==> src/rtl/wbs_adc_stream_sink_pkg.sv <==
// ============================================================================
// Module      : wbs_adc_stream_sink_pkg
// Description : Shared types and defaults for the ADC Wishbone stream sink.
// Revision    : 1.0 - initial release
// ============================================================================
`default_nettype none

package wbs_adc_stream_sink_pkg;

    localparam int c_ADR_W      = 4;
    localparam int c_DAT_W      = 64;
    localparam int c_PKT_SIZE   = 32;
    localparam int c_FIFO_DEPTH = 16;

    typedef enum logic [0:0] {
        ST_IDLE = 1'b0,
        ST_RECV = 1'b1
    } sink_state_t;

    // FIFO entry is packed as {last, sel, adr, dat}
    function automatic int entry_width(input int adr_w, input int dat_w);
        return 1 + (dat_w / 8) + adr_w + dat_w;
    endfunction

endpackage

`default_nettype wire

==> src/rtl/wbs_adc_stream_sink_if.sv <==
// ============================================================================
// Module      : wbs_adc_stream_sink_if
// Description : Wishbone streaming write port plus valid/ready output stream.
// Revision    : 1.0 - initial release
// ============================================================================
`default_nettype none

interface wbs_adc_stream_sink_if
    import wbs_adc_stream_sink_pkg::*;
#(
    parameter int ADR_W = c_ADR_W,
    parameter int DAT_W = c_DAT_W
) ();

    logic [ADR_W-1:0]   wbs_adr_i;
    logic [DAT_W-1:0]   wbs_dat_i;
    logic               wbs_cyc_i;
    logic               wbs_stb_i;
    logic               wbs_we_i;
    logic [DAT_W/8-1:0] wbs_sel_i;
    logic               wbs_ack_o;
    logic               wbs_stall_o;
    logic               wbs_err_o;
    logic               wbs_rty_o;

    logic [DAT_W-1:0]   snk_dat_o;
    logic [ADR_W-1:0]   snk_adr_o;
    logic [DAT_W/8-1:0] snk_sel_o;
    logic               snk_last_o;
    logic               snk_valid_o;
    logic               snk_ready_i;

    modport slave (
        input  wbs_adr_i, wbs_dat_i, wbs_cyc_i, wbs_stb_i, wbs_we_i, wbs_sel_i,
        output wbs_ack_o, wbs_stall_o, wbs_err_o, wbs_rty_o,
        output snk_dat_o, snk_adr_o, snk_sel_o, snk_last_o, snk_valid_o,
        input  snk_ready_i
    );

    modport master (
        output wbs_adr_i, wbs_dat_i, wbs_cyc_i, wbs_stb_i, wbs_we_i, wbs_sel_i,
        input  wbs_ack_o, wbs_stall_o, wbs_err_o, wbs_rty_o,
        input  snk_dat_o, snk_adr_o, snk_sel_o, snk_last_o, snk_valid_o,
        output snk_ready_i
    );

endinterface

`default_nettype wire

==> src/rtl/wbs_adc_stream_sink_fifo.sv <==
// ============================================================================
// Module      : wbs_adc_stream_sink_fifo
// Description : Synchronous show-ahead FIFO with occupancy count.
// Revision    : 1.0 - initial release
// ============================================================================
`default_nettype none

module wbs_adc_stream_sink_fifo
    import wbs_adc_stream_sink_pkg::*;
#(
    parameter int WIDTH = 8,
    parameter int DEPTH = c_FIFO_DEPTH
) (
    input  wire logic                     clk,
    input  wire logic                     rst_n,
    input  wire logic                     i_push,
    input  wire logic [WIDTH-1:0]         i_wr_data,
    input  wire logic                     i_pop,
    output logic      [WIDTH-1:0]         o_rd_data,
    output logic      [$clog2(DEPTH):0]   o_count,
    output logic                          o_empty
);

    localparam int c_PTR_W = $clog2(DEPTH);
    localparam int c_CNT_W = c_PTR_W + 1;

    logic [WIDTH-1:0]   r_mem [DEPTH];
    logic [c_PTR_W-1:0] r_wr_ptr;
    logic [c_PTR_W-1:0] r_rd_ptr;
    logic [c_CNT_W-1:0] r_count;

    logic w_full;
    logic w_do_push;
    logic w_do_pop;

    assign w_full    = (r_count == c_CNT_W'(DEPTH));
    assign o_empty   = (r_count == '0);
    assign w_do_push = i_push & ~w_full;
    assign w_do_pop  = i_pop & ~o_empty;

    always_ff @(posedge clk) begin
        if (w_do_push) begin
            r_mem[r_wr_ptr] <= i_wr_data;
        end
    end

    // Pointers wrap naturally because DEPTH is a power of two
    always_ff @(posedge clk) begin
        if (!rst_n) begin
            r_wr_ptr <= '0;
            r_rd_ptr <= '0;
            r_count  <= '0;
        end else begin
            if (w_do_push) begin
                r_wr_ptr <= r_wr_ptr + c_PTR_W'(1);
            end
            if (w_do_pop) begin
                r_rd_ptr <= r_rd_ptr + c_PTR_W'(1);
            end
            case ({w_do_push, w_do_pop})
                2'b10:   r_count <= r_count + c_CNT_W'(1);
                2'b01:   r_count <= r_count - c_CNT_W'(1);
                default: r_count <= r_count;
            endcase
        end
    end

    assign o_rd_data = r_mem[r_rd_ptr];
    assign o_count   = r_count;

endmodule

`default_nettype wire

==> src/rtl/wbs_adc_stream_sink.sv <==
// ============================================================================
// Module      : wbs_adc_stream_sink
// Description : Wishbone ADC stream sink: buffers writes, frames packets,
//               reports packet count and sticky error flags.
// Revision    : 1.0 - initial release
// ============================================================================
`default_nettype none

module wbs_adc_stream_sink
    import wbs_adc_stream_sink_pkg::*;
#(
    parameter int G_WBS_ADR_WIDTH = c_ADR_W,
    parameter int G_WBS_DAT_WIDTH = c_DAT_W,
    parameter int G_PACKET_SIZE   = c_PKT_SIZE,
    parameter int G_FIFO_DEPTH    = c_FIFO_DEPTH
) (
    input  wire logic                clk_sys_i,
    input  wire logic                sys_rst_n_i,
    wbs_adc_stream_sink_if.slave     wbs,
    output logic [31:0]              pkt_cnt_o,
    output logic                     err_trunc_o,
    output logic                     err_read_o,
    input  wire logic                clr_status_i
);

    localparam int c_SEL_W   = G_WBS_DAT_WIDTH / 8;
    localparam int c_ENTRY_W = entry_width(G_WBS_ADR_WIDTH, G_WBS_DAT_WIDTH);
    localparam int c_WCNT_W  = (G_PACKET_SIZE > 2) ? $clog2(G_PACKET_SIZE) : 1;
    localparam int c_CNT_W   = $clog2(G_FIFO_DEPTH) + 1;
    localparam int c_ADR_LSB = G_WBS_DAT_WIDTH;
    localparam int c_SEL_LSB = G_WBS_DAT_WIDTH + G_WBS_ADR_WIDTH;
    localparam logic [c_WCNT_W-1:0] c_LAST_IDX = c_WCNT_W'(G_PACKET_SIZE - 1);

    sink_state_t          r_state;
    sink_state_t          w_state_nxt;
    logic [c_WCNT_W-1:0]  r_word_cnt;
    logic [c_WCNT_W-1:0]  w_word_cnt_nxt;
    logic                 r_ack;
    logic                 r_err;
    logic [31:0]          r_pkt_cnt;
    logic                 r_err_trunc;
    logic                 r_err_read;

    logic                 w_stall;
    logic                 w_accept;
    logic                 w_read;
    logic                 w_last;
    logic                 w_trunc;
    logic                 w_pop;
    logic                 w_empty;
    logic                 w_valid;
    logic [c_CNT_W-1:0]   w_fifo_count;
    logic [c_ENTRY_W-1:0] w_push_entry;
    logic [c_ENTRY_W-1:0] w_head_entry;

    // Stall comes from the registered occupancy, so a pop cannot free a slot
    // for a push in the same cycle.
    assign w_stall  = (w_fifo_count == c_CNT_W'(G_FIFO_DEPTH));
    assign w_accept = wbs.wbs_cyc_i & wbs.wbs_stb_i &  wbs.wbs_we_i & ~w_stall;
    assign w_read   = wbs.wbs_cyc_i & wbs.wbs_stb_i & ~wbs.wbs_we_i & ~w_stall;
    assign w_last   = (r_word_cnt == c_LAST_IDX);

    assign w_push_entry = {w_last, wbs.wbs_sel_i, wbs.wbs_adr_i, wbs.wbs_dat_i};

    wbs_adc_stream_sink_fifo #(
        .WIDTH (c_ENTRY_W),
        .DEPTH (G_FIFO_DEPTH)
    ) u_fifo (
        .clk       (clk_sys_i),
        .rst_n     (sys_rst_n_i),
        .i_push    (w_accept),
        .i_wr_data (w_push_entry),
        .i_pop     (w_pop),
        .o_rd_data (w_head_entry),
        .o_count   (w_fifo_count),
        .o_empty   (w_empty)
    );

    always_comb begin
        w_state_nxt = r_state;
        w_trunc     = 1'b0;
        case (r_state)
            ST_IDLE: begin
                if (wbs.wbs_cyc_i) begin
                    w_state_nxt = ST_RECV;
                end
            end
            ST_RECV: begin
                if (!wbs.wbs_cyc_i) begin
                    w_state_nxt = ST_IDLE;
                    w_trunc     = (r_word_cnt != '0);
                end
            end
            default: w_state_nxt = ST_IDLE;
        endcase
    end

    // A truncated packet restarts framing; the already-buffered words keep last=0
    always_comb begin
        w_word_cnt_nxt = r_word_cnt;
        if (w_trunc) begin
            w_word_cnt_nxt = '0;
        end else if (w_accept) begin
            w_word_cnt_nxt = w_last ? '0 : (r_word_cnt + c_WCNT_W'(1));
        end
    end

    always_ff @(posedge clk_sys_i) begin
        if (!sys_rst_n_i) begin
            r_state    <= ST_IDLE;
            r_word_cnt <= '0;
            r_ack      <= 1'b0;
            r_err      <= 1'b0;
        end else begin
            r_state    <= w_state_nxt;
            r_word_cnt <= w_word_cnt_nxt;
            r_ack      <= w_accept;
            r_err      <= w_read;
        end
    end

    // Status clear wins over a coincident increment or flag set
    always_ff @(posedge clk_sys_i) begin
        if (!sys_rst_n_i) begin
            r_pkt_cnt   <= '0;
            r_err_trunc <= 1'b0;
            r_err_read  <= 1'b0;
        end else if (clr_status_i) begin
            r_pkt_cnt   <= '0;
            r_err_trunc <= 1'b0;
            r_err_read  <= 1'b0;
        end else begin
            if (w_accept && w_last) begin
                r_pkt_cnt <= r_pkt_cnt + 32'd1;
            end
            if (w_trunc) begin
                r_err_trunc <= 1'b1;
            end
            if (w_read) begin
                r_err_read <= 1'b1;
            end
        end
    end

    assign w_valid = ~w_empty;
    assign w_pop   = w_valid & wbs.snk_ready_i;

    assign wbs.wbs_ack_o   = r_ack;
    assign wbs.wbs_stall_o = w_stall;
    assign wbs.wbs_err_o   = r_err;
    assign wbs.wbs_rty_o   = 1'b0;

    assign wbs.snk_valid_o = w_valid;
    assign wbs.snk_dat_o   = w_valid ? w_head_entry[G_WBS_DAT_WIDTH-1:0] : '0;
    assign wbs.snk_adr_o   = w_valid ? w_head_entry[c_ADR_LSB +: G_WBS_ADR_WIDTH] : '0;
    assign wbs.snk_sel_o   = w_valid ? w_head_entry[c_SEL_LSB +: c_SEL_W] : '0;
    assign wbs.snk_last_o  = w_valid & w_head_entry[c_ENTRY_W-1];

    assign pkt_cnt_o   = r_pkt_cnt;
    assign err_trunc_o = r_err_trunc;
    assign err_read_o  = r_err_read;

endmodule

`default_nettype wire

==> src/flat_wrapper.sv <==
// flat-port wrapper written by rule: the top's interface ports become plain ports
module wbs_adc_stream_sink_flat import wbs_adc_stream_sink_pkg::*;
#(
    parameter int G_WBS_ADR_WIDTH = c_ADR_W,
    parameter int G_WBS_DAT_WIDTH = c_DAT_W,
    parameter int G_PACKET_SIZE   = c_PKT_SIZE,
    parameter int G_FIFO_DEPTH    = c_FIFO_DEPTH
)
  (clk_sys_i, sys_rst_n_i, pkt_cnt_o, err_trunc_o, err_read_o, clr_status_i, wbs_wbs_adr_i, wbs_wbs_dat_i, wbs_wbs_cyc_i, wbs_wbs_stb_i, wbs_wbs_we_i, wbs_wbs_sel_i, wbs_wbs_ack_o, wbs_wbs_stall_o, wbs_wbs_err_o, wbs_wbs_rty_o, wbs_snk_dat_o, wbs_snk_adr_o, wbs_snk_sel_o, wbs_snk_last_o, wbs_snk_valid_o, wbs_snk_ready_i);
  wbs_adc_stream_sink_if #(.ADR_W((4)), .DAT_W((64))) wbs_i ();
  input  wire logic clk_sys_i;
  input  wire logic sys_rst_n_i;
  output logic [31:0] pkt_cnt_o;
  output logic err_trunc_o;
  output logic err_read_o;
  input  wire logic clr_status_i;
  input wire logic [$bits(wbs_i.wbs_adr_i)-1:0] wbs_wbs_adr_i;
  input wire logic [$bits(wbs_i.wbs_dat_i)-1:0] wbs_wbs_dat_i;
  input wire logic [$bits(wbs_i.wbs_cyc_i)-1:0] wbs_wbs_cyc_i;
  input wire logic [$bits(wbs_i.wbs_stb_i)-1:0] wbs_wbs_stb_i;
  input wire logic [$bits(wbs_i.wbs_we_i)-1:0] wbs_wbs_we_i;
  input wire logic [$bits(wbs_i.wbs_sel_i)-1:0] wbs_wbs_sel_i;
  output wire logic [$bits(wbs_i.wbs_ack_o)-1:0] wbs_wbs_ack_o;
  output wire logic [$bits(wbs_i.wbs_stall_o)-1:0] wbs_wbs_stall_o;
  output wire logic [$bits(wbs_i.wbs_err_o)-1:0] wbs_wbs_err_o;
  output wire logic [$bits(wbs_i.wbs_rty_o)-1:0] wbs_wbs_rty_o;
  output wire logic [$bits(wbs_i.snk_dat_o)-1:0] wbs_snk_dat_o;
  output wire logic [$bits(wbs_i.snk_adr_o)-1:0] wbs_snk_adr_o;
  output wire logic [$bits(wbs_i.snk_sel_o)-1:0] wbs_snk_sel_o;
  output wire logic [$bits(wbs_i.snk_last_o)-1:0] wbs_snk_last_o;
  output wire logic [$bits(wbs_i.snk_valid_o)-1:0] wbs_snk_valid_o;
  input wire logic [$bits(wbs_i.snk_ready_i)-1:0] wbs_snk_ready_i;
  assign wbs_i.wbs_adr_i = wbs_wbs_adr_i;
  assign wbs_i.wbs_dat_i = wbs_wbs_dat_i;
  assign wbs_i.wbs_cyc_i = wbs_wbs_cyc_i;
  assign wbs_i.wbs_stb_i = wbs_wbs_stb_i;
  assign wbs_i.wbs_we_i = wbs_wbs_we_i;
  assign wbs_i.wbs_sel_i = wbs_wbs_sel_i;
  assign wbs_wbs_ack_o = wbs_i.wbs_ack_o;
  assign wbs_wbs_stall_o = wbs_i.wbs_stall_o;
  assign wbs_wbs_err_o = wbs_i.wbs_err_o;
  assign wbs_wbs_rty_o = wbs_i.wbs_rty_o;
  assign wbs_snk_dat_o = wbs_i.snk_dat_o;
  assign wbs_snk_adr_o = wbs_i.snk_adr_o;
  assign wbs_snk_sel_o = wbs_i.snk_sel_o;
  assign wbs_snk_last_o = wbs_i.snk_last_o;
  assign wbs_snk_valid_o = wbs_i.snk_valid_o;
  assign wbs_i.snk_ready_i = wbs_snk_ready_i;
  wbs_adc_stream_sink #(.G_WBS_ADR_WIDTH(G_WBS_ADR_WIDTH), .G_WBS_DAT_WIDTH(G_WBS_DAT_WIDTH), .G_PACKET_SIZE(G_PACKET_SIZE), .G_FIFO_DEPTH(G_FIFO_DEPTH)) u_core (.clk_sys_i(clk_sys_i), .sys_rst_n_i(sys_rst_n_i), .wbs(wbs_i), .pkt_cnt_o(pkt_cnt_o), .err_trunc_o(err_trunc_o), .err_read_o(err_read_o), .clr_status_i(clr_status_i));
endmodule
==> config.mk <==
export PLATFORM = asap7
export DESIGN_NAME = wbs_adc_stream_sink_flat
export DESIGN_NICKNAME = d
export VERILOG_FILES = /design/src/rtl/wbs_adc_stream_sink_pkg.sv /design/src/rtl/wbs_adc_stream_sink_if.sv /design/src/rtl/wbs_adc_stream_sink_fifo.sv /design/src/rtl/wbs_adc_stream_sink.sv /design/src/flat_wrapper.sv
export SDC_FILE = /design/constraint.sdc
export NUM_CORES = 1
export LEC_CHECK = 0
export CAP_MARGIN = 10
export CORE_MARGIN = 2
export CORE_UTILIZATION = 40
export CORNER = WC
export DETAILED_ROUTE_END_ITERATION = 8
export DONT_BUFFER_PORTS = 1
export SYNTH_ARGS = -nofsm -noshare
export SYNTH_HDL_FRONTEND = slang
export SYNTH_HIERARCHICAL = 1
export SYNTH_MINIMUM_KEEP_SIZE = 0
export SYNTH_SLANG_ARGS = --single-unit
export TNS_END_PERCENT = 30
==> constraint.sdc <==
# times in ps, capacitances in fF
create_clock -name clk_sys_i -period 840 [get_ports clk_sys_i]
set_clock_uncertainty 15 [all_clocks]
set_input_delay 126 -clock clk_sys_i [delete_from_list [all_inputs] [get_ports clk_sys_i]]
set_output_delay 126 -clock clk_sys_i [all_outputs]
set_load 2 [all_outputs]
### Yosys cells after proc, flatten, opt, wreduce, memory -nomap -nowiden

Memories as Yosys holds them, arrays and structs flattened. A register that Yosys moved wholly into a read port is not among the register bits.
Index checks and enable logic that the tools add are counted.

| word-level totals | value |
|---|---|
| memories | 1 |
| bits of input ports | 83 |
| output and inout port bits | 116 |
| logic and storage cells | 52 |
| register bits after elaboration | 55 |
| RAM bits | 1232 |

Memories:

| memory | words | width | read ports | clocked after memory_dff | wr ports | RTL line | text |
|---|---|---|---|---|---|---|---|
| u_core.u_fifo.r_mem | 16 | 77 | 1 | 1 | 1 | wbs_adc_stream_sink_fifo.sv:27 | `logic [WIDTH-1:0] r_mem [DEPTH];` |

| cells by class | value |
|---|---|
| bitwise logic cells | 13 |
| mux-type cells | 12 |
| reductions and logical operators | 6 |
| $add $sub $neg | 6 |
| eq/ne operators | 4 |

Operator list:

| cell | number |
|---|---|
| $mux W64 | 1 |
| $add A32 B1 Y32 const B | 1 |
| $mux W4 | 3 |
| $add A5 B1 Y5 const B | 2 |
| $eq A5 B5 Y1 const B | 2 |
| $pmux W5 S2 | 1 |
| $and A1 B1 Y1 | 9 |
| $add A4 B1 Y4 const B | 2 |
| $mux W8 | 1 |
| $logic_not A5 Y1 | 1 |
| $mux W1 | 5 |
| $mux W5 | 1 |
| $reduce_bool A5 Y1 | 1 |
| $sub A5 B1 Y5 const B | 1 |
| $not A1 Y1 | 4 |
| $reduce_or A2 Y1 | 2 |
| $eq A2 B1 Y1 const B | 1 |
| $eq A2 B2 Y1 const B | 1 |
| $reduce_bool A2 Y1 | 1 |
| $logic_and A1 B1 Y1 | 1 |

### Depth between registers and ports, before layout

Gate-level depths: netlist (run 1).

| logic depth | value |
|---|---|
| depth in word-level cells | 6 |
| depth in mapped cells | 16 |
| depth with buffers taken out | 14 |

### Cells and area by module

The synthesis (run 1) kept the hierarchy.

Modules (own cells, without submodules):

| module | instances | cells each | area each (sq um) | sequential area each (sq um) |
|---|---|---|---|---|
| wbs_adc_stream_sink_fifo | 1 | 6716 | 838.962 | 364.208 |
| wbs_adc_stream_sink | 1 | 369 | 41.918 | 12.247 |

### Least setup slack after synthesis (run 1)

OpenSTA, ideal clock, no wires.

| timing | value |
|---|---|
| kind | register to register |
| from | register u_core.u_fifo.r_count[0], in the netlist u_core/u_fifo/o_count[0] |
| to | register u_core.u_fifo.r_count[3], in the netlist u_core/u_fifo/o_count[3] |
| setup time | 28.1 ps |
| clock period less this slack | 773.4 ps |
| stages on the path, launching flop included | 15 |
| path slack | 66.6 ps |
| arrival time | 730.2 ps |
| data required time | 796.9 ps |
| cells stage by stage | DFFHQNx1 -> INVx1 -> OR4x2 -> OAI21x1 -> BUFx2 -> INVx1 -> INVx1 -> OA21x2 -> FAx1 -> INVx1 -> FAx1 -> OA221x2 -> AO31x2 -> XNOR2x2 -> AND2x2 |

| on the way | value |
|---|---|
| longest elaborated chain between the ends | 6 |
| elaborated cells on any way between the ends | 14 |

RTL lines:

| what | RTL line | text |
|---|---|---|
| start, declared | wbs_adc_stream_sink_fifo.sv:30 | `logic [c_CNT_W-1:0] r_count;` |
| start signal, assigned | wbs_adc_stream_sink_fifo.sv:61 | `2'b10: r_count <= r_count + c_CNT_W'(1);` |
| start signal, assigned | wbs_adc_stream_sink_fifo.sv:62 | `2'b01: r_count <= r_count - c_CNT_W'(1);` |
| start signal, assigned | wbs_adc_stream_sink_fifo.sv:63 | `default: r_count <= r_count;` |
| $eq A5 B5 Y1 (*) | wbs_adc_stream_sink.sv:58 | `assign w_stall = (w_fifo_count == c_CNT_W'(G_FIFO_DEPTH));` |
| $not A1 Y1 (*) | wbs_adc_stream_sink.sv:59 | `assign w_accept = wbs.wbs_cyc_i & wbs.wbs_stb_i & wbs.wbs_we_i & ~w_stall;` |
| $and A1 B1 Y1 (*) | wbs_adc_stream_sink.sv:59 |  |
| net u_core.w_accept | wbs_adc_stream_sink.sv:45 | `logic w_accept;` |
| $and A1 B1 Y1 (*) | wbs_adc_stream_sink_fifo.sv:38 | `assign w_do_push = i_push & ~w_full;` |
| $eq A2 B1 Y1 / $eq A2 B2 Y1 (equally long branches) | wbs_adc_stream_sink_fifo.sv:60 | `case ({w_do_push, w_do_pop})` |
| $pmux W5 S2 / $reduce_bool A2 Y1 (equally long branches) | -- |  |

The timed path passes the listed nets; every way through them passes the cells marked *.
A chain may end at the register's enable or synchronous reset.

==> results.md, run 1 <==
* Synth Cell Area at 880.9 um2
* Max incr delay on CP at 115 ps
* PortBufs at 0
* Later-pin clock latency in the skew report at 132 ps
* Fin util at 41.74%
* DRC at 0
* Crit path cell chain: BUFx6f > BUFx5 > OA211x2 > OR3x1 > AND3x1 > AO21x1 > AND2x2
* Pwr dens at 4827 nW/um2
* Post-synth top area cell: DFFHQNx1
* # setup viols final at 0
* Sequential Area at 376.6 um2
* CTS buffer count at 76
* Clock transition at path regs at 21 ps
* # diodes at 0
* Area after DPL at 863.2 um2
* Max-slew violations at 0
* Initial core utilization at 40.23%
* Fmax at 1.211 GHz
* Final non-filler cell total at 7284
* CP required at 699 ps
* Final instance area at 913.8 um2
* Total placed cells including tap cells at 7055
* Fillers at 10450
* Fin nets at 6876
* Total number of vias at 58420
* Syn_nets at 7170
* Crit start category: flip-flop
* Top cell type's share of synthesized area at 42.74%
* DIE HEIGHT at 50.93 um
* GRT overflow at 0
* CP arrival at 685 ps
* Clk buf depth at 3
* Multi-input gate area at 430.0 um2
* DR WL/cell at 2.720 um
* IO Count at 199
* First-pass GRT wire length at 29380 um
* Layout area overhead at 3.736%
* FP Rows at 173
* Post-route ant nets at 0
* Mapped Cells at 7085
* Critical Path End Type: output pin
* Worst Tran Pin Value at 271.3 ps
* Clock Sinks at 1291
* Synth Register Bits at 1291
* Hold Fails Final Rpt at 0
* Synth warn at 34
* Leak pwr at 12310 nW
* Fraction of layout cells with a size suffix above 1 at 25.09%
* CP max stage cell: OA211x2
* Worst hold margin at 29.14 ps
* Ys flop type: DFFHQNx1
* CP Max Fanout at 75
* Synth cell types at 41
* Placer Congestion at 0.5446
* Vias per Instance at 8.020
* Ys async rst share at 0%
* Most common cell after layout, fill and taps aside: DFFHQNx1
* # H-tree levels at 3
* Power consumption at 4.411 mW
* Syn avg cell area at 0.1243 um2
* Most frequent cells in the layout: DFFHQNx1, AO21x1, NAND2x1
* Status: finished, final reports clean
* CTS Root Buffer Type: BUFx16f
* Final setup TNS at 0 ps
* Detailed placer's ending HPWL at 11730 um
* Seq/Total Area, Yosys at 42.74%
* Slew HR at 15.21%
* CTS tree: done
* Final min period at 825.8 ps
* Setup Crit Path Kind: flip-flop to output pin
* GRT Overall Usage at 8.790%
* Iter 0 DRT Violations at 1426
* Number of global-route vias before repair at 51070
* Die Wd at 50.93 um
* Largest net degree at the start of global routing at 92
* Tcrit/Tclk final at 98.31%
* Die ar. at 2594 um2
* Pre-CTS setup slack at 52.38 ps
* Top cells by area, synth: DFFHQNx1, AO21x1, NAND2x1
* Peak supply drop at 0.001924 V
* Routed Wire Length at 19810 um
* Unrepaired setup endpoints after global routing: yes
* Final WS setup at 14.16 ps
* Core Area at 2189 um2
* Total of max-cap violations at 0
* First-pass DRT Iterations at 4
* Hold WC Path Type: primary input to flip-flop
==> report_power, final <==
group | switching, mW | internal [mW] | total (mW)
sequential | 0.0677 | 1.63 | 1.70
combinational | 0.644 | 0.671 | 1.32
clock | 0.518 | 0.868 | 1.39
total | 1.23 | 3.17 | 4.41
==> kinds of logic after synthesis <==
group	count (synthesis)	share of synthesized area, %
buffers and inverters	1216	8.440
adder cells (fa/ha/maj)	2	0.04634
other	1	0.004965
flip-flops	1291	42.74
AND/OR/NAND/NOR	2360	23.67
AO/OA/AOI/OAI	2200	24.83
XOR/XNOR	15	0.2748
==> timing repair <==
action                                   CTS  global route
setup buffers                              6             0
endpoints found under the hold margin   1241             0
hold buffers                              85             0
endpoints found under the setup margin    75            28
resized for setup                          8             9
==> cell type report <==
type	instances	area share, %
Multi-Input combinational cell	4577	47.06
Sequential cell	1291	41.21
Clock buffer	123	4.533
Inverter	583	2.846
Timing Repair Buffer	261	2.779
Tap cell	433	1.382
Clock inverter	15	0.1835
Tie cell	1	0.004787
==> critical path: cells and delay by family (launching register included) <==
| family | cells | cell delay, ps |
|---|---|---|
| buffers and inverters | 2 | 120 |
| DFF | 1 | 109 |
| AOI/OAI and AO/OA | 2 | 149 |
| and+or+nand+nor | 3 | 111 |
==> routing by layer <==
layer / vias to the layer above / global-route usage, % / routed length [um]
M7: - / 0 / 0
M6: 0 / 0 / 0
M5: 0 / 1.342 / 364
M4: 251 / 2.018 / 1574
M3: 2504 / 17.24 / 9162
M2: 32950 / 22.17 / 8709
M1: 22720 / - / -
==> state kept, by name (all words and copies together) (netlist names), named ones only <==
register and cells:
u_core/err_read_o 1, u_core/err_trunc_o 1, u_core/pkt_cnt_o 32, u_core/r_state 1, u_core/r_word_cnt 5, u_core/u_fifo/o_count 5, u_core/u_fifo/r_mem 1232, u_core/u_fifo/r_rd_ptr 4
u_core/u_fifo/r_wr_ptr 4, u_core/wbs.wbs_ack_o 1, u_core/wbs.wbs_err_o 1
==> synthesized netlist by cell type (2+ instances only) <==
library cell / count
FAx1: 2
OR2x2: 94
NOR3x1: 3
OR5x1: 6
AO21x1: 1110
NOR2x1: 796
OR4x2: 8
BUFx6f: 13
NAND2x1: 894
AND4x1: 25
OAI21x1: 83
XNOR2x2: 12
OR4x1: 19
AND5x1: 9
INVx1: 581
OA21x2: 443
OR2x4: 4
AND2x2: 195
OR3x1: 193
BUFx3: 108
OA211x2: 540
BUFx2: 509
AND3x1: 108
AND3x2: 3
AO31x2: 3
DFFHQNx1: 1291
XOR2x2: 2
AOI211x1: 7
AOI21x1: 11
BUFx5: 2
==> path summary, 6_finish.rpt <==
path	start	to	slack, ps	cells past startpoint
worst min-delay path	wbs_wbs_cyc_i	u_core/err_trunc_o	29	3
worst max register to register	u_core/u_fifo/o_count[4]	u_core/u_fifo/r_mem[8][55]	40	10
worst max-delay path	flip-flop	wbs_snk_dat_o[46]	14	7
worst min register to register	u_core/err_trunc_o	u_core/err_trunc_o	68	1
(Power assumes the default switching activity.)
==> run 2: changes to the inputs <==
--- a/config.mk
+++ b/config.mk
@@ -9,6 +9,7 @@
 export CORE_MARGIN = 2
 export CORE_UTILIZATION = 40
 export CORNER = WC
+export CTS_BUF_LIST = BUFx8_ASAP7_75t_R
 export DETAILED_ROUTE_END_ITERATION = 8
 export DONT_BUFFER_PORTS = 1
 export SYNTH_ARGS = -nofsm -noshare
==> run 2 against run 1 <==
  * Clock-buffer cell count up 74
  * Design area up 0.19%
  * Register-to-register slack about the same
  * Largest cell class unchanged
  * Largest power group unchanged
==> results.md, run 2 (same netlist as run 1, synthesis figures left out) <==
* Status: finished, final reports clean
* Leak pwr at 12210 nW (-0.86%)
* # diodes at 0 (unchanged)
* CTS Root Buffer Type: BUFx8
* Final instance area at 915.5 um2 (+0.19%)
* Tcrit/Tclk final at 99.47% (+1.2 points)
* IO Count at 199 (unchanged)
* Power consumption at 4.207 mW (-4.6%)
* CTS buffer count at 165 (+120%)
* First-pass DRT Iterations at 4 (unchanged)
* Clock Sinks at 1291 (unchanged)
* NetSw at 1.241 mW (+0.85%)
* Number of global-route vias before repair at 51980 (+1.8%)
* FP Rows at 173 (unchanged)
* Placer Congestion at 0.5446 (unchanged)
* Total placed cells including tap cells at 7055 (unchanged)
* PortBufs at 0 (unchanged)
* Power share of the clock group at 27.6% (-3.8 points)
* CP Max Fanout at 91 (+21%)
* DR WL/cell at 2.673 um (-1.7%)
* Pwr dens at 4595 nW/um2 (-4.8%)
* Max-slew violations at 0 (unchanged)
* Largest register FFs at 1232 (unchanged)
* Detailed placer's ending HPWL at 11730 um (unchanged)
* Final min period at 835.5 ps (+9.706 ps)
* Hold path depth at 2 (-1)
* Critical Path End Type: output pin
* CTS tree: done
* DRC at 0 (unchanged)
* Fin nets at 7003 (+1.8%)
* Largest net degree at the start of global routing at 92 (unchanged)
* GRT Overall Usage at 8.899% (+0.11 points)
* Total number of vias at 59250 (+1.4%)
* Final setup TNS at 0 ps (unchanged)
* Initial core utilization at 40.23% (unchanged)
* R2R setup slack at 39 ps (about the same)
* # setup viols final at 0 (unchanged)
* Hold Fails Final Rpt at 0 (unchanged)
* Die ar. at 2594 um2 (unchanged)
* Slew HR at 11.51% (-3.7 points)
* Worst Tran Pin Value at 283.2 ps (+11.84 ps)
* Pint at 2.954 mW (-6.8%)
* Setup Crit Path Kind: flip-flop to output pin
* Vias per Instance at 7.928 (-1.1%)
* Clk buf depth at 3 (unchanged)
* Core Area at 2189 um2 (unchanged)
* Area after DPL at 863.2 um2 (unchanged)
* Peak supply drop at 0.001571 V (-18%)
* CP required at 699 ps (about the same)
* Crit start category: flip-flop
* Hold WC Path Type: primary input to flip-flop
* Unrepaired setup endpoints after global routing: yes
* Most common cell after layout, fill and taps aside: DFFHQNx1
* Total of max-cap violations at 0 (unchanged)
* Die Wd at 50.93 um (unchanged)
* Worst reg2reg path depth at 10 (unchanged)
* Post-route ant nets at 0 (unchanged)
* Iter 0 DRT Violations at 1357 (-4.8%)
* Most frequent cells in the layout: DFFHQNx1, AO21x1, NAND2x1
* Fmax at 1.197 GHz (-1.2%)
* Later-pin clock latency in the skew report at 161 ps (+29 ps)
* GRT overflow at 0 (unchanged)
* CP arrival at 695 ps (+10 ps)
* Logic pwr share at 31.9% (+1.9 points)
* Sw Share at 29.50% (+1.6 points)
* Fraction of layout cells with a size suffix above 1 at 26.07% (+0.97 points)
* Top reg by flops: u_core/u_fifo/r_mem
* Clock transition at path regs at 21 ps (about the same)
* Routed Wire Length at 19970 um (+0.83%)
* # H-tree levels at 4 (+1)
* DIE HEIGHT at 50.93 um (unchanged)
* Worst hold margin at 19.61 ps (-9.526 ps)
* Layout area overhead at 3.928%
* Final non-filler cell total at 7473 (+2.6%)
* Sequential Power Share at 40.5% (+1.9 points)
* First-pass GRT wire length at 29650 um (+0.94%)
## run 2: changes by cell type in the layout (fill, tap and decap cells not counted), sizes merged
cell	delta
CKINVDC	+1
INV	+76
BUF	+112
## run 2: layout make-up
class                   count  area [um2]
inverters                 583       25.91
multi-input cells        4577       430.0
flip-flops and latches   1291       376.6
repair buffers            299       30.31
clock inverters            92       5.511
fillers                 10610        1274
well taps                 433       12.63
tie cells                   1     0.04374
clock buffers             197       34.47
## run 2: worst max-delay path: stages, from the launching register on
cell and delay [ps]:
DFFHQNx3 109, BUFx6f 46, BUFx12f 43, OA211x2 116, OA21x2 39, AO21x1 40
AO21x1 37, AND2x2 37
## run 2: worst paths after layout
kind | startpoint | endpoint
max | flip-flop | wbs_snk_dat_o[48]
min reg2reg | u_core/err_trunc_o | u_core/err_trunc_o
max reg2reg | u_core/u_fifo/o_count[4] | u_core/u_fifo/r_mem[8][61]
min | wbs_wbs_sel_i[4] | u_core/u_fifo/r_mem[7][72]
## run 2: power groups by stage
stage	Sequential (mW)	Combinational [mW]	Clock [mW]
after floorplan	1.74	1.17	0
after global placement	1.75	1.30	0
after detailed placement	1.75	1.30	0
after CTS	1.70	1.35	1.18
after global routing	1.71	1.42	1.23
final	1.70	1.34	1.16
## run 2: timing repair
item,in CTS,in global routing
endpoints found under the hold margin,1249,0
endpoints found under the setup margin,77,75
pin swaps,0,11
resized for setup,28,53
setup buffers,6,0
gates cloned,0,1
hold buffers,122,0
## run 2: routing by layer
| metal | global-route usage [%] | vias up | wire [um] |
|---|---|---|---|
| M5 | 1.584 | 0 | 429 |
| M3 | 17.27 | 2595 | 9194 |
| M7 | 0 | - | 0 |
| M1 | - | 23030 | - |
| M2 | 22.13 | 33270 | 8663 |
| M4 | 2.396 | 347 | 1687 |
| M6 | 0 | 0 | 0 |
## run 2: stage by stage
step	setup slack [ps]	util, %
CTS	-4.666	41.74
detailed placement	52.38	39.43
finish	4.454	41.81
global route	-7.735	41.81
floorplan	66.65	-
global placement	65.59	39.43
==> run 3: changes to the inputs <==
==> constraint.sdc (replaced) <==
# times in ps, capacitances in fF
create_clock -name clk_sys_i -period 870 [get_ports clk_sys_i]
set_clock_uncertainty 15 [all_clocks]
set_input_delay 130.5 -clock clk_sys_i [delete_from_list [all_inputs] [get_ports clk_sys_i]]
set_output_delay 130.5 -clock clk_sys_i [all_outputs]
set_load 2 [all_outputs]
==> run 3 against run 2 <==
  * Sequential share of layout area rose by 0.062 points
  * Cell count fell by 0.43%
  * Highest routed layer is now M6
  * Utilization fell by 0.063 points
  * Flip-flop and latch count did not move
  * First-iteration DRC count rose by 9.7%
  * Critical path type unchanged
  * Via count fell by 0.67%
  * Non-clock buffer count fell by 35
  * Routed wire length fell by 0.73%
  * Largest power group unchanged
  * Worst setup slack improved by 21 ps
  * Clock-buffer cell count rose by 6
==> results.md, run 3 (same netlist as run 1, synthesis figures left out) <==
* Final instance area at 914.1 um2 (-0.15%)
* Post-route ant nets at 0 (unchanged)
* CTS tree: done
* CP max stage cell: DFFHQNx3
* Clk buf depth at 3 (unchanged)
* FP Rows at 173 (unchanged)
* Largest register FFs at 1232 (unchanged)
* Number of global-route vias before repair at 52100 (+0.24%)
* GRT overflow at 0 (unchanged)
* Die ar. at 2594 um2 (unchanged)
* Fmax at 1.184 GHz
* Clock Sinks at 1291 (unchanged)
* Pwr dens at 4458 nW/um2 (-3.0%)
* # setup viols final at 0 (unchanged)
* Pint at 2.861 mW (-3.1%)
* Fillers at 10650 (+0.35%)
* Layout area overhead at 3.772%
* Detail Route M4 WL at 1714 um (+1.6%)
* Critical Path End Type: output pin
* CP arrival at 699 ps (+4 ps)
* Sw Share at 29.49% (about the same)
* Crit path cell chain: BUFx2 > BUFx3 > BUFx10 > OA211x2 > OR3x1 > AND3x1 > AO21x1 > AND2x2
* CTS Root Buffer Type: BUFx8
* Most frequent cells in the layout: DFFHQNx1, AO21x1, NAND2x1
* Fraction of layout cells with a size suffix above 1 at 25.86% (-0.21 points)
* Power share of the clock group at 28.2% (+0.6 points)
* Setup Crit Path Kind: flip-flop to output pin
* Final setup TNS at 0 ps (unchanged)
* Hold WC Path Type: primary input to flip-flop
* Initial core utilization at 40.23% (unchanged)
* Worst Tran Pin Value at 314.4 ps (+31.26 ps)
* CTS buffer count at 164 (-0.61%)
* Vias per Instance at 7.909 (-0.24%)
* Buf+Inv Stages, Crit Path at 3 (+1)
* Tcrit/Tclk final at 97.06%
* CP Max Fanout at 67 (-26%)
* IO Count at 199 (unchanged)
* First-pass DRT Iterations at 4 (unchanged)
* DR WL/cell at 2.665 um (-0.30%)
* Clock transition at path regs at 22 ps (about the same)
* Most common cell after layout, fill and taps aside: DFFHQNx1
* Final min period at 844.4 ps
* Total number of vias at 58850 (-0.67%)
* # H-tree levels at 4 (unchanged)
* Delay-heaviest family, CP: buffers and inverters
* Top reg by flops: u_core/u_fifo/r_mem
* DRC at 0 (unchanged)
* Hold Fails Final Rpt at 0 (unchanged)
* PortBufs at 0 (unchanged)
* M2 WL at 8489 um (-2.0%)
* Status: finished, final reports clean
* Routed Wire Length at 19830 um (-0.73%)
* Max incr delay on CP at 113 ps (-3 ps)
* Peak supply drop at 0.002089 V (+33%)
* DIE HEIGHT at 50.93 um (unchanged)
* Max-slew violations at 0 (unchanged)
* Core Area at 2189 um2 (unchanged)
* First-pass GRT wire length at 29540 um (-0.39%)
* Total of max-cap violations at 0 (unchanged)
* Iter 0 DRT Violations at 1489 (+9.7%)
* Fin nets at 6967 (-0.51%)
* Slew HR at 1.737% (-9.8 points)
* M3 WL at 9194 um (unchanged)
* Placer Congestion at 0.5407 (-0.72%)
* # diodes at 0 (unchanged)
* GRT Overall Usage at 8.837% (-0.062 points)
* Later-pin clock latency in the skew report at 159 ps (-2 ps)
* Sequential Power Share at 40.3% (-0.2 points)
* Die Wd at 50.93 um (unchanged)
* Largest net degree at the start of global routing at 100 (+8.7%)
* Unrepaired setup endpoints after global routing: yes
* Detailed placer's ending HPWL at 11630 um (-0.86%)
* Logic pwr share at 31.5% (-0.4 points)
* NetSw at 1.202 mW (-3.1%)
* Leak pwr at 12170 nW (-0.35%)
* Worst hold margin at 21.29 ps (+1.673 ps)
* Crit start category: flip-flop
* CP required at 725 ps (+26 ps)
* Fin util at 41.75% (-0.063 points)
* Area after DPL at 863.4 um2 (about the same)
run 3: timing repair:
action                                  in CTS  in global routing
endpoints found under the setup margin      76                 52
hold buffers                                91                  0
setup buffers                                7                  0
pin swaps                                    0                 15
endpoints found under the hold margin     1247                  0
resized for setup                           12                 31
run 3: routing by layer:
layer	global-route usage, %	share of wire (%)
M2	21.80	43
M5	1.514	2.1
M6	0	0.015
M3	17.33	46
M7	0	0
M4	2.407	8.6
run 3: cell type report:
type	instances	area [um2]	share of cell area (%)
tie	1	0.04374	0.004785
multi-input combinational	4577	430.0	47.04
clock inverter	89	6.546	0.7162
inverter	583	26.04	2.849
sequential	1291	376.6	41.20
timing repair buffer	264	26.73	2.924
clock buffer	203	35.52	3.885
tap	433	12.63	1.381
run 3: path summary, 6_finish.rpt:
kind	startpoint	to	slack [ps]	cells past startpoint
worst max-delay path	flip-flop	wbs_snk_sel_o[3]	26	8
worst min-delay path	wbs_wbs_dat_i[57]	u_core/u_fifo/r_mem[15][57]	21	2
worst max register to register	u_core/u_fifo/o_count[4]	u_core/u_fifo/r_mem[11][7]	91	10
worst min register to register	u_core/u_fifo/r_mem[10][14]	u_core/u_fifo/r_mem[10][14]	82	2
run 3: per-stage QoR:
stage,instances,total power [mW],worst slack (ps)
6_report,7441,4.075,25.59
3_3_place_gp,7048,2.943,98.13
4_1_cts,7441,4.099,2.607
3_5_place_dp,7051,2.946,111.3
5_1_grt,7441,4.218,-6.429
2_1_floorplan,7085,2.809,96.65
run 3: worst reg2reg max path: stages (launching register included):
cell,delay [ps]
DFFHQNx1,124
INVx3,40
INVx1,43
OAI21x1,24
INVx1,37
INVx1,65
AOI211x1,73
AND2x2,137
BUFx5,125
NOR2x1,45
AO21x1,37
run 3: power groups by stage:
stage          clock, mW  combinational (mW)  sequential (mW)
5_1_grt             1.21                1.35             1.65
6_report            1.15                1.28             1.64
3_3_place_gp           0                1.25             1.69
2_1_floorplan          0                1.13             1.68
4_1_cts             1.16                1.29             1.64
3_5_place_dp           0                1.25             1.69
